==> src/rtl/multicycle_sequencer_pkg.sv <==
// Shared encodings for the multi-cycle RV32I sequencer: FSM states, pc_src codes,
// trap causes and the RV32I base opcodes, plus an opcode classifier.
package multicycle_sequencer_pkg;

    localparam logic [2:0] ST_FETCH  = 3'd0;
    localparam logic [2:0] ST_DECODE = 3'd1;
    localparam logic [2:0] ST_EXEC   = 3'd2;
    localparam logic [2:0] ST_MEM    = 3'd3;
    localparam logic [2:0] ST_WB     = 3'd4;
    localparam logic [2:0] ST_TRAP   = 3'd7;

    localparam logic [1:0] PC_SRC_PLUS4 = 2'd0;
    localparam logic [1:0] PC_SRC_IMM   = 2'd1;
    localparam logic [1:0] PC_SRC_ALU   = 2'd2;

    localparam logic [1:0] CAUSE_NONE        = 2'd0;
    localparam logic [1:0] CAUSE_ILLEGAL_OP  = 2'd1;
    localparam logic [1:0] CAUSE_ILLEGAL_BR  = 2'd2;
    localparam logic [1:0] CAUSE_MEM_TIMEOUT = 2'd3;

    localparam logic [6:0] OP_R      = 7'b0110011;
    localparam logic [6:0] OP_I      = 7'b0010011;
    localparam logic [6:0] OP_LOAD   = 7'b0000011;
    localparam logic [6:0] OP_STORE  = 7'b0100011;
    localparam logic [6:0] OP_BRANCH = 7'b1100011;
    localparam logic [6:0] OP_JAL    = 7'b1101111;
    localparam logic [6:0] OP_JALR   = 7'b1100111;
    localparam logic [6:0] OP_LUI    = 7'b0110111;
    localparam logic [6:0] OP_AUIPC  = 7'b0010111;

    typedef enum logic [3:0] {
        CLS_R,
        CLS_I,
        CLS_LOAD,
        CLS_STORE,
        CLS_BRANCH,
        CLS_JAL,
        CLS_JALR,
        CLS_LUI,
        CLS_AUIPC,
        CLS_ILLEGAL
    } op_class_e;

    function automatic op_class_e classify_opcode(input logic [6:0] op);
        case (op)
            OP_R:      return CLS_R;
            OP_I:      return CLS_I;
            OP_LOAD:   return CLS_LOAD;
            OP_STORE:  return CLS_STORE;
            OP_BRANCH: return CLS_BRANCH;
            OP_JAL:    return CLS_JAL;
            OP_JALR:   return CLS_JALR;
            OP_LUI:    return CLS_LUI;
            OP_AUIPC:  return CLS_AUIPC;
            default:   return CLS_ILLEGAL;
        endcase
    endfunction

endpackage

==> src/rtl/multicycle_sequencer_mem_wait_timer.sv <==
// Counts consecutive stalled memory cycles and flags a timeout once the count
// has reached the limit while the port is still not ready.
module mem_wait_timer #(
    parameter int unsigned MEM_TIMEOUT = 15
) (
    input  logic clk,
    input  logic rst_n,
    input  logic active,
    input  logic mem_ready,
    output logic timeout
);

    localparam logic [7:0] LIMIT = 8'(MEM_TIMEOUT);

    logic [7:0] wait_count;

    assign timeout = active && !mem_ready && (wait_count == LIMIT);

    // Leaving the waiting state always coincides with ready or timeout, so clearing here also covers state changes.
    always_ff @(posedge clk) begin
        if (!rst_n) begin
            wait_count <= 8'd0;
        end else if (active && !mem_ready && !timeout) begin
            wait_count <= wait_count + 8'd1;
        end else begin
            wait_count <= 8'd0;
        end
    end

endmodule

==> src/rtl/multicycle_sequencer.sv <==
// Control FSM for the multi-cycle RV32I core: sequences FETCH/DECODE/EXEC/MEM/WB,
// drives the datapath strobes, traps on illegal encodings or memory timeout.
module multicycle_sequencer
    import multicycle_sequencer_pkg::*;
#(
    parameter int unsigned CNT_W       = 32,
    parameter int unsigned MEM_TIMEOUT = 15
) (
    input  logic             clk,
    input  logic             rst_n,
    input  logic [6:0]       opcode,
    input  logic [2:0]       func3,
    input  logic             br_taken,
    input  logic             mem_ready,
    output logic [2:0]       state,
    output logic             ir_write,
    output logic             mem_read,
    output logic             mem_write,
    output logic             mem_addr_sel,
    output logic             reg_write,
    output logic             pc_write,
    output logic [1:0]       pc_src,
    output logic             trap,
    output logic [1:0]       trap_cause,
    output logic [CNT_W-1:0] instret
);

    logic [2:0] state_q;
    logic [2:0] state_d;
    logic [1:0] cause_d;
    logic       retire;
    logic       waiting;
    logic       timeout;
    op_class_e  op_class;

    assign state    = state_q;
    assign op_class = classify_opcode(opcode);
    assign waiting  = (state_q == ST_FETCH) || (state_q == ST_MEM);

    mem_wait_timer #(
        .MEM_TIMEOUT(MEM_TIMEOUT)
    ) u_mem_wait_timer (
        .clk       (clk),
        .rst_n     (rst_n),
        .active    (waiting),
        .mem_ready (mem_ready),
        .timeout   (timeout)
    );

    always_comb begin
        state_d      = state_q;
        cause_d      = CAUSE_NONE;
        retire       = 1'b0;
        ir_write     = 1'b0;
        mem_read     = 1'b0;
        mem_write    = 1'b0;
        mem_addr_sel = 1'b0;
        reg_write    = 1'b0;
        pc_write     = 1'b0;
        pc_src       = PC_SRC_PLUS4;

        case (state_q)
            ST_FETCH: begin
                mem_read = 1'b1;
                if (mem_ready) begin
                    ir_write = 1'b1;
                    state_d  = ST_DECODE;
                end else if (timeout) begin
                    state_d = ST_TRAP;
                    cause_d = CAUSE_MEM_TIMEOUT;
                end
            end
            ST_DECODE: begin
                if (op_class == CLS_ILLEGAL) begin
                    state_d = ST_TRAP;
                    cause_d = CAUSE_ILLEGAL_OP;
                end else if (op_class == CLS_BRANCH &&
                             (func3 == 3'b010 || func3 == 3'b011)) begin
                    state_d = ST_TRAP;
                    cause_d = CAUSE_ILLEGAL_BR;
                end else begin
                    state_d = ST_EXEC;
                end
            end
            ST_EXEC: begin
                if (op_class == CLS_BRANCH) begin
                    pc_write = 1'b1;
                    pc_src   = br_taken ? PC_SRC_IMM : PC_SRC_PLUS4;
                    retire   = 1'b1;
                    state_d  = ST_FETCH;
                end else if (op_class == CLS_LOAD || op_class == CLS_STORE) begin
                    state_d = ST_MEM;
                end else begin
                    state_d = ST_WB;
                end
            end
            ST_MEM: begin
                mem_addr_sel = 1'b1;
                mem_write    = (op_class == CLS_STORE);
                mem_read     = (op_class != CLS_STORE);
                if (mem_ready) begin
                    if (op_class == CLS_STORE) begin
                        pc_write = 1'b1;
                        retire   = 1'b1;
                        state_d  = ST_FETCH;
                    end else begin
                        state_d = ST_WB;
                    end
                end else if (timeout) begin
                    state_d = ST_TRAP;
                    cause_d = CAUSE_MEM_TIMEOUT;
                end
            end
            ST_WB: begin
                reg_write = 1'b1;
                pc_write  = 1'b1;
                retire    = 1'b1;
                state_d   = ST_FETCH;
                if (op_class == CLS_JAL) begin
                    pc_src = PC_SRC_IMM;
                end else if (op_class == CLS_JALR) begin
                    pc_src = PC_SRC_ALU;
                end
            end
            ST_TRAP: begin
                state_d = ST_TRAP;
            end
            default: begin
                state_d = ST_FETCH;
            end
        endcase

        // Strobes are masked during reset so an abandoned access never writes anything.
        if (!rst_n) begin
            ir_write     = 1'b0;
            mem_read     = 1'b0;
            mem_write    = 1'b0;
            mem_addr_sel = 1'b0;
            reg_write    = 1'b0;
            pc_write     = 1'b0;
            pc_src       = PC_SRC_PLUS4;
            retire       = 1'b0;
        end
    end

    always_ff @(posedge clk) begin
        if (!rst_n) begin
            state_q    <= ST_FETCH;
            trap       <= 1'b0;
            trap_cause <= CAUSE_NONE;
            instret    <= '0;
        end else begin
            state_q <= state_d;
            if (state_d == ST_TRAP && state_q != ST_TRAP) begin
                trap       <= 1'b1;
                trap_cause <= cause_d;
            end
            if (retire) begin
                instret <= instret + CNT_W'(1);
            end
        end
    end

endmodule

==> config.mk <==
export PLATFORM = ihp-sg13g2
export DESIGN_NAME = multicycle_sequencer
export DESIGN_NICKNAME = d
export VERILOG_FILES = /design/src/rtl/multicycle_sequencer_pkg.sv /design/src/rtl/multicycle_sequencer_mem_wait_timer.sv /design/src/rtl/multicycle_sequencer.sv
export SDC_FILE = /design/constraint.sdc
export NUM_CORES = 1
export LEC_CHECK = 0
export ABC_AREA = 1
export BUFFER_PORTS_ARGS = -buffer_cell sg13g2_buf_1
export CAP_MARGIN = 20
export CORE_MARGIN = 22
export CORE_UTILIZATION = 40
export CTS_BUF_LIST = sg13g2_buf_4 sg13g2_buf_8
export DETAILED_ROUTE_END_ITERATION = 10
export REMOVE_ABC_BUFFERS = 1
export SLEW_MARGIN = 0
export SYNTH_ARGS = -nofsm -noshare
export SYNTH_HDL_FRONTEND = slang
export SYNTH_SLANG_ARGS = --single-unit
==> constraint.sdc <==
create_clock -name clk -period 1.55 [get_ports clk]
set_input_delay 0.2325 -clock clk [delete_from_list [all_inputs] [get_ports clk]]
set_output_delay 0.2325 -clock clk [all_outputs]
set_load 0.02 [all_outputs]
==> ihp-sg13g2_excerpts/config.mk <==
# Excerpt of ihp-sg13g2/config.mk
# The design's config.mk overrides what is set with ?=.
export DONT_USE_CELLS += \
sg13g2_lgcp_1 \
sg13g2_sighold \
sg13g2_slgcp_1 \
sg13g2_dfrbp_2
export CORE_MARGIN ?= 17.5
export PLACE_DENSITY ?= 0.65
export MIN_ROUTING_LAYER    ?= Metal2
export MAX_ROUTING_LAYER    ?= Metal5
==> ihp-sg13g2_excerpts/tech.lef <==
# Excerpt of ihp-sg13g2/lef/sg13g2_tech.lef
LAYER Metal1
  TYPE ROUTING ;
  DIRECTION HORIZONTAL ;
  PITCH 0.42 ;
  WIDTH 0.16 ;
END Metal1
LAYER Metal2
  TYPE ROUTING ;
  DIRECTION VERTICAL ;
  PITCH 0.48 ;
  WIDTH 0.20 ;
END Metal2
LAYER Metal3
  TYPE ROUTING ;
  DIRECTION HORIZONTAL ;
  PITCH 0.42 ;
  WIDTH 0.20 ;
END Metal3
LAYER Metal4
  TYPE ROUTING ;
  DIRECTION VERTICAL ;
  PITCH 0.48 ;
  WIDTH 0.20 ;
END Metal4
LAYER Metal5
  TYPE ROUTING ;
  DIRECTION HORIZONTAL ;
  PITCH 0.42 ;
  WIDTH 0.20 ;
END Metal5
# Excerpt of ihp-sg13g2/lef/sg13g2_stdcell.lef
SITE CoreSite
  CLASS CORE ;
  SIZE 0.48 BY 3.78 ;
END CoreSite
==> ihp-sg13g2_excerpts/setRC.tcl <==
# Excerpt of ihp-sg13g2/setRC.tcl
# kohm/um and pF/um, for estimates until the routed wires are extracted.
set_layer_rc -layer Metal2 -resistance 2.53519E-03 -capacitance 1.69121E-04
set_layer_rc -layer Metal3 -resistance 1.54329E-03 -capacitance 1.82832E-04
set_layer_rc -layer Metal4 -resistance 6.31424E-04 -capacitance 1.66454E-04
set_layer_rc -layer Metal5 -resistance 6.84051E-04 -capacitance 8.57431E-05
set_wire_rc -signal -resistance 2.07259E-03 -capacitance 1.73072E-04
set_wire_rc -clock -resistance 2.48603E-03 -capacitance 1.44812E-04
==> ihp-sg13g2_excerpts/cells.lib <==
/* Parts of the Liberty data used for synthesis and timing (excerpt, values as in the source).
   Cells: for some kinds of gate, the type with the most instances after synthesis of the first run.
   It also covers part of the worst setup path after layout of the first run. Delay tables are given
   for some arcs of that path, cut to the rows and columns near its slews and loads. Other cells,
   attributes and tables are omitted. */
/* ihp-sg13g2/lib/sg13g2_stdcell_typ_1p20V_25C.lib */
library (sg13g2_stdcell_typ_1p20V_25C) {
  delay_model : table_lookup;
  capacitive_load_unit (1,pf);
  leakage_power_unit : "1pW";
  time_unit : "1ns";
  voltage_unit : "1V";
  nom_temperature : 25;
  nom_voltage : 1.2;
  operating_conditions (sg13g2_stdcell_typ_1p20V_25C) {
    process : 1;
    temperature : 25;
    voltage : 1.2;
  }
  lu_table_template (TIMING_DELAY_7x7ds1) {
    variable_1 : input_net_transition;
    variable_2 : total_output_net_capacitance;
  }
  cell (sg13g2_dfrbpq_1) {
    area : 48.9888;
    cell_leakage_power : 510.516;
    pin (Q) {
      direction : "output";
      function : "IQ";
      max_capacitance : 0.3;
      timing () {
        related_pin : "CLK";
        timing_sense : non_unate;
        timing_type : rising_edge;
        cell_rise (TIMING_DELAY_7x7ds1) {
          index_1 ("0.0186, 0.0966");
          index_2 ("0.001, 0.0234, 0.039");
          values ( \
            "0.156312, 0.221556, 0.264872", \
            "0.193883, 0.259702, 0.303134" \
          );
        }
      }
    }
    pin (CLK) {
      direction : "input";
      capacitance : 0.00276968;
    }
    pin (D) {
      direction : "input";
      capacitance : 0.00141962;
    }
    pin (RESET_B) {
      direction : "input";
      capacitance : 0.00508666;
    }
    ff (IQ,IQN) {
      clear : "RESET_B'";
      clocked_on : "CLK";
      next_state : "D";
    }
  }
  cell (sg13g2_inv_1) {
    area : 5.4432;
    cell_leakage_power : 63.0032;
    pin (Y) {
      direction : "output";
      function : "!(A)";
      max_capacitance : 0.3;
      timing () {
        related_pin : "A";
        timing_sense : negative_unate;
        timing_type : combinational;
        cell_fall (TIMING_DELAY_7x7ds1) {
          index_1 ("0.0186, 0.0966");
          index_2 ("0.001, 0.0234, 0.039");
          values ( \
            "0.0198838, 0.0721482, 0.106608", \
            "0.0396842, 0.11785, 0.155482" \
          );
        }
      }
    }
    pin (A) {
      direction : "input";
      capacitance : 0.00286745;
    }
  }
  cell (sg13g2_nand2_2) {
    area : 10.8864;
    pin (Y) {
      direction : "output";
      function : "!(A*B)";
      max_capacitance : 0.6;
      timing () {
        related_pin : "A";
        timing_sense : negative_unate;
        timing_type : combinational;
        cell_rise (TIMING_DELAY_7x7ds1) {
          index_1 ("0.0186, 0.0966");
          index_2 ("0.001, 0.0468, 0.078");
          values ( \
            "0.0204448, 0.0866931, 0.130066", \
            "0.0389719, 0.129352, 0.17423" \
          );
        }
      }
    }
    pin (A) {
      direction : "input";
      capacitance : 0.00559162;
    }
    pin (B) {
      direction : "input";
      capacitance : 0.00571313;
    }
  }
  cell (sg13g2_nor2_1) {
    area : 7.2576;
    cell_leakage_power : 82.9235;
    pin (Y) {
      direction : "output";
      function : "!(A+B)";
      max_capacitance : 0.3;
    }
    pin (A) {
      direction : "input";
      capacitance : 0.00304068;
    }
    pin (B) {
      direction : "input";
      capacitance : 0.00291906;
    }
  }
  cell (sg13g2_nor2b_2) {
    area : 12.7008;
    pin (Y) {
      direction : "output";
      function : "!(A+!B_N)";
      max_capacitance : 0.6;
      timing () {
        related_pin : "B_N";
        timing_sense : positive_unate;
        timing_type : combinational;
        cell_rise (TIMING_DELAY_7x7ds1) {
          index_1 ("0.0186, 0.0966, 0.174");
          index_2 ("0.001, 0.0468");
          values ( \
            "0.0785573, 0.213982", \
            "0.116584, 0.252127", \
            "0.14183, 0.278166" \
          );
        }
      }
    }
    pin (A) {
      direction : "input";
      capacitance : 0.00567165;
    }
    pin (B_N) {
      direction : "input";
      capacitance : 0.00268047;
    }
  }
}
The excerpt's cells in the synthesized netlist of the first run:

Instances and area
* nor2_1: count 50, total area 362.9 sq um
* inv_1: count 49, total area 266.7 sq um
* dfrbpq_1: count 46, total area 2253.5 sq um
* nand2_2: count 4, total area 43.5 sq um
* nor2b_2: count 2, total area 25.4 sq um
* other types (20): count 159, total area 1449.7 sq um
* total: count 310, total area 4401.7 sq um

Worst setup path after layout of the first run, arc by arc:

With extracted wires. A load is pins plus wire; the timer also models wire resistance, so a delay can differ from the table's value at that load.

* path type: reg2reg
* clock arrival at the launching flip-flop: 0.2260 ns

Arcs
* dfrbpq_1: pins CLK -> Q, edges rise -> rise, input wire delay 0.0000 ns, input slew 0.0445 ns, output load 0.0073 pF, arc delay 0.1870 ns, output arrival 0.4130 ns
* inv_1: pins A -> Y, edges rise -> fall, input wire delay 0.0001 ns, input slew 0.0398 ns, output load 0.0085 pF, arc delay 0.0450 ns, output arrival 0.4581 ns
* nor3_1: pins A -> Y, edges fall -> rise, input wire delay 0.0001 ns, input slew 0.0352 ns, output load 0.0056 pF, arc delay 0.1230 ns, output arrival 0.5813 ns
* nand3_1: pins A -> Y, edges rise -> fall, input wire delay 0.0000 ns, input slew 0.1082 ns, output load 0.0124 pF, arc delay 0.1487 ns, output arrival 0.7300 ns
* nor2_2: pins A -> Y, edges fall -> rise, input wire delay 0.0002 ns, input slew 0.1317 ns, output load 0.0139 pF, arc delay 0.1138 ns, output arrival 0.8440 ns
* nand4_1: pins C -> Y, edges rise -> fall, input wire delay 0.0003 ns, input slew 0.0854 ns, output load 0.0100 pF, arc delay 0.1738 ns, output arrival 1.0180 ns
* nor3_2: pins C -> Y, edges fall -> rise, input wire delay 0.0001 ns, input slew 0.1453 ns, output load 0.0072 pF, arc delay 0.1085 ns, output arrival 1.1266 ns
* nand3_1: pins A -> Y, edges rise -> fall, input wire delay 0.0001 ns, input slew 0.0973 ns, output load 0.0042 pF, arc delay 0.0908 ns, output arrival 1.2175 ns
* buf_4: pins A -> X, edges fall -> fall, input wire delay 0.0000 ns, input slew 0.0704 ns, output load 0.0188 pF, arc delay 0.0998 ns, output arrival 1.3173 ns
* nor3_2: pins C -> Y, edges fall -> rise, input wire delay 0.0001 ns, input slew 0.0301 ns, output load 0.0147 pF, arc delay 0.1120 ns, output arrival 1.4294 ns
* nand2_2: pins A -> Y, edges rise -> fall, input wire delay 0.0002 ns, input slew 0.1308 ns, output load 0.0098 pF, arc delay 0.0793 ns, output arrival 1.5089 ns
* nand2_2: pins A -> Y, edges fall -> rise, input wire delay 0.0000 ns, input slew 0.0578 ns, output load 0.0040 pF, arc delay 0.0349 ns, output arrival 1.5438 ns
* nor2b_2: pins B_N -> Y, edges rise -> rise, input wire delay 0.0000 ns, input slew 0.0268 ns, output load 0.0019 pF, arc delay 0.0851 ns, output arrival 1.6290 ns

* arrival time: 1.6290 ns
* data required time: 1.6621 ns
* path slack: 0.0331 ns

==> impl_metrics.json, run 1 <==
{
  "nets": 499,
  "hold_depth": 3,
  "clkPwrFrac": 0.204,
  "ant_nets": 0,
  "yosys_warnings": 1,
  "clockBufferDepth": 2,
  "diodes": 0,
  "gr-total-overflow": 0,
  "crit_type": "flop to flop",
  "drv_slew": 0,
  "switching_share": 0.176,
  "setup_viol": 0,
  "min_period_ns": 1.52,
  "io-pin-count": 60,
  "ys_types": 25,
  "grt_pass1_vias": 2335,
  "r2r-end": "instret[26]$_SDFFE_PN0P_",
  "nFillCells": 655,
  "multi_input_area_um2": 1900,
  "wl_um": 8450,
  "io_buffers": 58,
  "n_tap_cell": 0,
  "drv_fanout": 0,
  "timing.setup.tns_ns": 0,
  "arrival_ns": 1.63,
  "dr.pass1.iters": 4,
  "grt_max_degree": 9,
  "powerDensity_nw_per_um2": 403,
  "drive_gt1_frac": 0.103,
  "worstHoldPathType": "input port to flop",
  "avgSynthCellArea_um2": 14.2,
  "power_w": 0.00235,
  "hold_violations": 0,
  "final_util": 0.546,
  "die_height_um": 149,
  "internal-power_w": 0.00193,
  "post_dp_cell_area_um2": 5550,
  "p_leak_nw": 316,
  "min_from": "rst_n",
  "worstPathRequired_ns": 1.66,
  "skew_ns": 0.00424,
  "vdd_ir_drop_max_mv": 7.62,
  "clk_latency_ns": 0.23,
  "rr_worst_depth": 12,
  "status": "finished, final reports clean",
  "avgViaCountPerCell": 4.71,
  "yosysSeqAreaShare": 0.512,
  "hold_end": "instret[5]$_SDFFE_PN0P_",
  "synth_seq_cells": 46,
  "p_comb_frac": 0.089,
  "grt_usage": 0.0553,
  "htree_levels": 3,
  "worst_setup_path_end_kind": "flop",
  "wl_metal4_um": 55,
  "tightest_slew_ns": 0.175,
  "timing.fmax_mhz": 659,
  "wl_metal3_um": 3630,
  "grt_pass1_wl_um": 13700,
  "fin_ws_ns": 0.0331,
  "cts-hold-fix-buffers": 0,
  "die_w_um": 149,
  "start_util": 0.412,
  "regArea_um2": 2260,
  "cts_made_buffers": 9,
  "drt-metal2-wl_um": 4760,
  "core_um2": 10700,
  "drtIter0Drc": 114,
  "fin_area_um2": 5830,
  "vias": 2284,
  "start_kind": "flop",
  "fin_crit_sh": 0.979,
  "drv_cap": 0,
  "dp_slack_ns": -0.140,
  "dieArea_um2": 22200,
  "row_count": 27,
  "synth_area_um2": 4400,
  "worstReg2RegStart": "instret[8]$_SDFFE_PN0P_",
  "gp_congestion": 0.486,
  "cp_max_fo": 4,
  "avgRoutedWirePerCell_um": 17.4,
  "area_growth_pct": 32.4,
  "cts_tree": "done",
  "root_buffer": "buf_4",
  "p_sw_w": 0.000414,
  "clk_pin_slew_worst_paths_ns": 0.04,
  "slew-limit-headroom": 0.930,
  "cts_sinks": 46,
  "synthCells": 310,
  "rsz0062_at_grt": "yes",
  "r2r_slack_ns": 0.03,
  "dpl.hpwl_um": 6990,
  "seqPwrFrac": 0.707,
  "grt_antenna_before_repair": 0,
  "drc_errors": 0
}
## cell usage in the layout (no fill, tap or decap), types with 4 or more instances in the layout
cell type	netlist	layout
nand4_1	7	7
nand3b_1	4	4
nor2b_2	2	5
dfrbpq_1	46	44
buf_4	0	10
nor2_2	4	10
nand3_1	18	18
nand2_2	4	10
nor2b_1	14	11
o21ai_1	5	5
a21oi_1	16	16
inv_2	1	5
inv_1	49	47
nor3_2	3	6
and2_1	6	6
nor2_1	50	44
buf_1	5	123
nand2_1	31	25
tiehi	1	46
nor3_1	36	33
## area by class of cell
cell class              instances  area share
clock buffers                   9      0.0224
tie cells                      46      0.0573
clock inverters                 2     0.00187
repair buffers                125       0.157
multi-input cells             207       0.326
inverters                      50      0.0483
flip-flops and latches         46       0.387
## power groups by stage
stage	Clock [W]	Combinational (W)	Sequential [W]
final	0.000479	0.000209	0.00166
after global routing	0.000561	0.000241	0.00166
after CTS	0.000510	0.000202	0.00165
after detailed placement	0	0.000200	0.00168
after global placement	0	0.000198	0.00168
after floorplan	0	0.000105	0.00169
## Yosys cell counts (all sizes together)
library cell  count  area share
nor2             54       0.092
inv              50       0.062
dfrbpq           46        0.51
nor3             39       0.085
nand2            35       0.061
nand3            18       0.037
a21oi            17       0.036
nor2b            16       0.035
nand4             7       0.017
and2              6       0.012
buf               6       0.010
o21ai             5       0.010
nand3b            4       0.012
nand2b            2      0.0041
nor4              2      0.0049
a221oi            1      0.0033
and4              1      0.0033
tiehi             1      0.0016
## sequential cells by signal (all words and copies together) (netlist names)
name                         flops
instret                         32
u_mem_wait_timer.wait_count      8
state                            3
trap_cause                       2
trap                             1
## layer usage
| metal | vias to the layer above | part of all wire | global-route usage |
|---|---|---|---|
| Metal1 | 1334 | - | - |
| Metal2 | 937 | 0.56 | 0.143 |
| Metal3 | 13 | 0.43 | 0.0857 |
| Metal4 | 0 | 0.0065 | 0 |
| Metal5 | - | 0 | 0 |
## through the flow
stage               hold slack (ns)  cells
floorplan                     0.246    349
global placement              0.259    468
detailed placement            0.268    468
CTS                           0.217    479
global route                  0.219    485
finish                        0.222    485
## worst max-delay path: stages (launching register included)
cell and delay (ns):
dfrbpq_1 0.19, inv_1 0.05, nor3_1 0.12, nand3_1 0.15
nor2_2 0.11, nand4_1 0.17, nor3_2 0.11, nand3_1 0.09
buf_4 0.10, nor3_2 0.11, nand2_2 0.08, nand2_2 0.03
nor2b_2 0.09
## timing repair
action / CTS / global route
setup buffers: 0 / 7
gates resized for setup: 3 / 22
endpoints found under the hold margin: 0 / 0
endpoints found under the setup margin: 4 / 19
pin swaps: 1 / 7
## worst max-delay path by stage
stage | endpoint | slack, ns | startpoint | cells after the start
finish | instret[26]$_SDFFE_PN0P_ | 0.03 | instret[8]$_SDFFE_PN0P_ | 12
detailed placement | instret[31]$_SDFFE_PN0P_ | -0.14 | opcode[4] | 14
global route | instret[26]$_SDFFE_PN0P_ | -0.12 | instret[1]$_SDFFE_PN0P_ | 12
floorplan | instret[26]$_SDFFE_PN0P_ | -0.02 | instret[8]$_SDFFE_PN0P_ | 11
CTS | instret[26]$_SDFFE_PN0P_ | 0.006 | state[1]$_SDFF_PN0_ | 12
global placement | instret[26]$_SDFFE_PN0P_ | -0.08 | opcode[4] | 14
## cell families after synthesis
group | synth area share
buffers and inverters | 0.0725
and+or+nand+nor | 0.364
other | 0.00165
AOI/OAI and AO/OA | 0.0499
DFF | 0.512
Note: power is estimated with default switching activity, not from simulation.
==> run 2, diff against run 1 <==
- GPL_TIMING_DRIVEN: default -> 0
==> run 2 against run 1 <==
  * The flow now finishes with violations (setup timing)
  * Register-to-register slack got worse by 0.08 ns
  * Clock power decreased by 1%
  * Critical path depth unchanged
  * Non-clock buffer count increased by 2
  * Clock skew increased by 0.0014 ns
  * Via count increased by 4.0%
  * Combinational power increased by 2%
  * Critical path type unchanged
  * Wire length increased by 7.9%
==> impl_metrics.json, run 2 (synthesis gave the netlist of run 1 again) <==
{
  "status": "complete, but fails checks",
  "violations": "setup timing",
  "dieArea_um2": 22200,
  "grt_pass1_vias": 2290,
  "start_util": 0.412,
  "slew-limit-headroom": 0.872,
  "fin_area_um2": 5920,
  "crit_type": "flop to flop",
  "gp_congestion": 0.486,
  "drc_errors": 0,
  "worstPathRequired_ns": 1.65,
  "clk_pin_slew_worst_paths_ns": 0.04,
  "grt_antenna_before_repair": 0,
  "avgRoutedWirePerCell_um": 18.7,
  "arrival_ns": 1.70,
  "cts_sinks": 46,
  "fin_crit_sh": 1.03,
  "skew_ns": 0.00561,
  "dr.pass1.iters": 4,
  "grt_pass1_wl_um": 13900,
  "layout_common_cells": "buf_1, tiehi, inv_1",
  "core_um2": 10700,
  "rsz0062_at_grt": "yes",
  "powerDensity_nw_per_um2": 397,
  "post_dp_cell_area_um2": 5160,
  "hold_depth": 1,
  "vdd_ir_drop_max_mv": 7.98,
  "p_leak_nw": 307,
  "tightest_slew_ns": 0.320,
  "root_buffer": "buf_4",
  "drv_fanout": 0,
  "layout_commonest_cell": "buf_1",
  "wl_metal3_um": 3660,
  "clockBufferDepth": 2,
  "ant_nets": 0,
  "wl_um": 9120,
  "multi_input_area_um2": 1940,
  "drv_slew": 0,
  "largest_reg_flops": 32,
  "area_growth_pct": 34.5,
  "cts_tree": "done",
  "timing.fmax_mhz": 626,
  "io-pin-count": 60,
  "setup_viol": 6,
  "diodes": 0,
  "hold_violations": 0,
  "grt_max_degree": 9,
  "io_buffers": 58,
  "regArea_um2": 2270,
  "cts-hold-fix-buffers": 0,
  "worstHoldPathType": "flop to flop",
  "largest-register": "instret",
  "nFillCells": 661,
  "row_count": 27,
  "cts_made_buffers": 9,
  "nets": 501,
  "grt_usage": 0.0555,
  "gr-total-overflow": 0,
  "cp_max_fo": 4,
  "avgViaCountPerCell": 4.88,
  "worst_setup_path_end_kind": "flop",
  "fin_ws_ns": -0.0487,
  "dpl.hpwl_um": 6700,
  "clk_latency_ns": 0.22,
  "die_height_um": 149,
  "min_period_ns": 1.60,
  "final_util": 0.555,
  "drt-metal2-wl_um": 5220,
  "drtIter0Drc": 150,
  "power_w": 0.00235,
  "drv_cap": 0,
  "htree_levels": 3,
  "n_tap_cell": 0,
  "wl_metal4_um": 238,
  "start_kind": "flop",
  "drive_gt1_frac": 0.158,
  "die_w_um": 149,
  "vias": 2376,
  "rr_worst_depth": 12
}
## run 2: cell types whose count changed in the layout (fill, tap and decap cells not counted), moves of 3 or more
cell,before,now
nor2b_2,5,8
nor2b_1,11,8
inv_1,47,44
dfrbpq_2,2,10
buf_1,123,118
buf_2,1,8
dfrbpq_1,44,36
## run 2: what timing repair did
item,CTS,global route
pin swaps,7,26
setup endpoints to repair,14,20
setup buffers,32,31
gates resized for setup,16,38
## run 2: worst max-delay path: stages, from the launching register on
cell      delay (ns)
dfrbpq_2        0.20
nand3_1         0.12
nor2_1          0.08
nand3_1         0.14
nor2_2          0.12
nand4_1         0.17
nor3_2          0.13
nand3_1         0.10
buf_4           0.10
nor3_2          0.11
nand2_2         0.08
nand2_2         0.03
nor2b_2         0.09
## run 2: metrics by stage
stage | TNS, ns | worst slack, ns | instances | hold WS (ns)
2_1_floorplan | -0.0244 | -0.0244 | 349 | 0.246
3_3_place_gp | -7.32 | -0.497 | 407 | 0.258
3_5_place_dp | -4.42 | -0.403 | 415 | 0.264
4_1_cts | -0.118 | -0.0492 | 458 | 0.274
5_1_grt | -1.44 | -0.145 | 487 | 0.296
6_report | -0.174 | -0.0487 | 487 | 0.278
## run 2: layout make-up
| cell class | count | share of cell area |
|---|---|---|
| repair buffers | 127 | 0.159 |
| tie cells | 46 | 0.0564 |
| flip-flops and latches | 46 | 0.384 |
| clock inverters | 2 | 0.00184 |
| clock buffers | 9 | 0.0221 |
| inverters | 50 | 0.0496 |
| multi-input cells | 207 | 0.327 |
## run 2: per-layer routing
layer,vias to the layer above,GRT usage,share of wire
Metal1,1339,-,-
Metal2,995,0.147,0.57
Metal3,42,0.0827,0.40
Metal4,0,0,0.026
Metal5,-,0,0
## run 2: path summary, 6_finish.rpt
path,start,to,slack [ns]
hold reg to reg,u_mem_wait_timer.wait_count[0]$_SDFF_PN0_,u_mem_wait_timer.wait_count[0]$_SDFF_PN0_,0.28
setup reg to reg,instret[1]$_SDFFE_PN0P_,instret[26]$_SDFFE_PN0P_,-0.05
setup / recovery,instret[1]$_SDFFE_PN0P_,instret[26]$_SDFFE_PN0P_,-0.05
hold / removal,u_mem_wait_timer.wait_count[0]$_SDFF_PN0_,u_mem_wait_timer.wait_count[0]$_SDFF_PN0_,0.28
## run 2: report_power, final
group / switching (W) / internal [W] / total, W
Combinational: 0.000141 / 0.0000726 / 0.000214
Clock: 0.000256 / 0.000218 / 0.000474
Sequential: 0.0000147 / 0.00165 / 0.00166
Total: 0.000412 / 0.00194 / 0.00235
==> run 3, diff against run 2 <==
- CTS_BUF_LIST: sg13g2_buf_4 sg13g2_buf_8 -> sg13g2_buf_8
- SKIP_LAST_GASP: default -> 1
==> run 3 against run 2 <==
  * The flow still finishes with violations (setup timing)
  * Worst hold slack worse by 0.011 ns
  * Clock power is 53% higher
  * Non-clock buffer count is 6 lower
  * Global-route usage is 0.13 points higher
  * Via count is 0.46% lower
  * Clock skew is 0.0021 ns lower
  * Combinational power is 2% higher
  * Clock-buffer cell count stayed put
  * Wire length is 1.9% higher
  * Largest cell class unchanged
  * Cell count is 1.2% lower
==> impl_metrics.json, run 3 (synthesis gave the netlist of run 1 again) <==
{
  "status": "complete, but fails checks",
  "violations": "setup timing",
  "slew-limit-headroom": 0.873,
  "vias": 2365,
  "largest-register": "instret",
  "io_buffers": 58,
  "cts-hold-fix-buffers": 0,
  "cp_max_fo": 4,
  "tightest_slew_ns": 0.319,
  "drv_fanout": 0,
  "cts_made_buffers": 9,
  "area_growth_pct": 37.1,
  "rsz0062_at_grt": "yes",
  "clkPwrFrac": 0.278,
  "nets": 495,
  "n_tap_cell": 0,
  "p_leak_nw": 307,
  "internal-power_w": 0.00216,
  "ant_nets": 0,
  "grt_antenna_before_repair": 0,
  "seqPwrFrac": 0.639,
  "worstPathRequired_ns": 1.60,
  "grt_pass1_wl_um": 14000,
  "grt_usage": 0.0567,
  "crit_type": "flop to flop",
  "timing.setup.tns_ns": -0.195,
  "min_period_ns": 1.63,
  "worstHoldPathType": "flop to flop",
  "p_sw_w": 0.000448,
  "core_um2": 10700,
  "start_util": 0.412,
  "setup_viol": 7,
  "cts_tree": "done",
  "clk_latency_ns": 0.17,
  "clockBufferDepth": 2,
  "avgViaCountPerCell": 4.92,
  "gr-total-overflow": 0,
  "row_count": 27,
  "die_height_um": 149,
  "dieArea_um2": 22200,
  "die_w_um": 149,
  "dp_slack_ns": -0.403,
  "powerDensity_nw_per_um2": 433,
  "hold_violations": 0,
  "layout_common_cells": "buf_1, tiehi, inv_1",
  "drive_gt1_frac": 0.162,
  "largest_reg_flops": 32,
  "drtIter0Drc": 184,
  "grt_max_degree": 9,
  "arrival_ns": 1.68,
  "dr.pass1.iters": 4,
  "drc_errors": 0,
  "start_kind": "flop",
  "gp_congestion": 0.486,
  "vdd_ir_drop_max_mv": 5.96,
  "cts_sinks": 46,
  "root_buffer": "buf_8",
  "worst_setup_path_end_kind": "flop",
  "switching_share": 0.172,
  "dpl.hpwl_um": 6700,
  "clk_pin_slew_worst_paths_ns": 0.03,
  "avgRoutedWirePerCell_um": 19.3,
  "layout_commonest_cell": "buf_1",
  "drv_slew": 0,
  "grt_pass1_vias": 2295,
  "io-pin-count": 60,
  "fin_ws_ns": -0.0805,
  "fin_crit_sh": 1.05,
  "htree_levels": 3,
  "diodes": 0,
  "wl_um": 9290,
  "timing.fmax_mhz": 613,
  "p_comb_frac": 0.084,
  "drv_cap": 0,
  "skew_ns": 0.00346
}
## run 3: cell types whose count changed in the layout (fill, tap and decap cells not counted), sizes merged
cell / delta
buf: -6
## run 3: final cells by class
class                   instances  area (um2)
flip-flops and latches         46        2270
multi-input cells             207        1940
clock inverters                 2        10.9
fillers                       643        4640
inverters                      50         287
repair buffers                121         983
clock buffers                   9         212
tie cells                      46         334
## run 3: what timing repair did
item / CTS / global route
gates resized for setup: 17 / 41
pin swaps: 10 / 31
setup buffers: 33 / 24
setup endpoints to repair: 14 / 21
## run 3: critical path, cell delays in order (launching register included)
cell and delay (ns):
dfrbpq_2 0.20, nand2_1 0.08, nor3_2 0.07, nand3_1 0.10, buf_1 0.09, buf_1 0.07
buf_1 0.06, buf_1 0.07, buf_1 0.07, buf_1 0.07, buf_1 0.08, buf_1 0.07
buf_1 0.06, buf_1 0.07, buf_1 0.07, buf_1 0.06, buf_1 0.06, buf_1 0.06
nor2_1 0.06, nor3_1 0.04
## run 3: stage by stage
| step | power [W] | util | hold slack [ns] | area, um2 | cells |
|---|---|---|---|---|---|
| after floorplan | 0.00180 | - | 0.246 | 4680 | 349 |
| after global placement | 0.00186 | 0.478 | 0.258 | 5100 | 407 |
| after detailed placement | 0.00187 | 0.483 | 0.264 | 5160 | 415 |
| after CTS | 0.00261 | 0.531 | 0.273 | 5670 | 459 |
| after global routing | 0.00271 | 0.565 | 0.291 | 6040 | 481 |
| final | 0.00261 | 0.565 | 0.267 | 6040 | 481 |
## run 3: routing by layer
metal | part of all wire | routed length, um | track usage | up-vias
Metal5 | 0 | 0 | 0 | -
Metal4 | 0.019 | 180 | 0.000845 | 0
Metal3 | 0.39 | 3670 | 0.0828 | 37
Metal2 | 0.59 | 5440 | 0.152 | 999
Metal1 | - | - | - | 1329
## run 3: worst paths after layout
check	start	to	slack (ns)	cells past startpoint
worst max-delay path	instret[11]$_SDFFE_PN0P_	instret[11]$_SDFFE_PN0P_	-0.08	19
worst min-delay path	u_mem_wait_timer.wait_count[0]$_SDFF_PN0_	u_mem_wait_timer.wait_count[0]$_SDFF_PN0_	0.27	1
worst max register to register	instret[11]$_SDFFE_PN0P_	instret[11]$_SDFFE_PN0P_	-0.08	19
worst min register to register	u_mem_wait_timer.wait_count[0]$_SDFF_PN0_	u_mem_wait_timer.wait_count[0]$_SDFF_PN0_	0.27	1
## run 3: power by group through the flow
stage / clock [W] / combinational [W] / sequential (W)
finish: 0.000725 / 0.000218 / 0.00167
global route: 0.000794 / 0.000246 / 0.00167
CTS: 0.000747 / 0.000194 / 0.00167
detailed placement: 0 / 0.000185 / 0.00168
global placement: 0 / 0.000177 / 0.00168
floorplan: 0 / 0.000105 / 0.00169
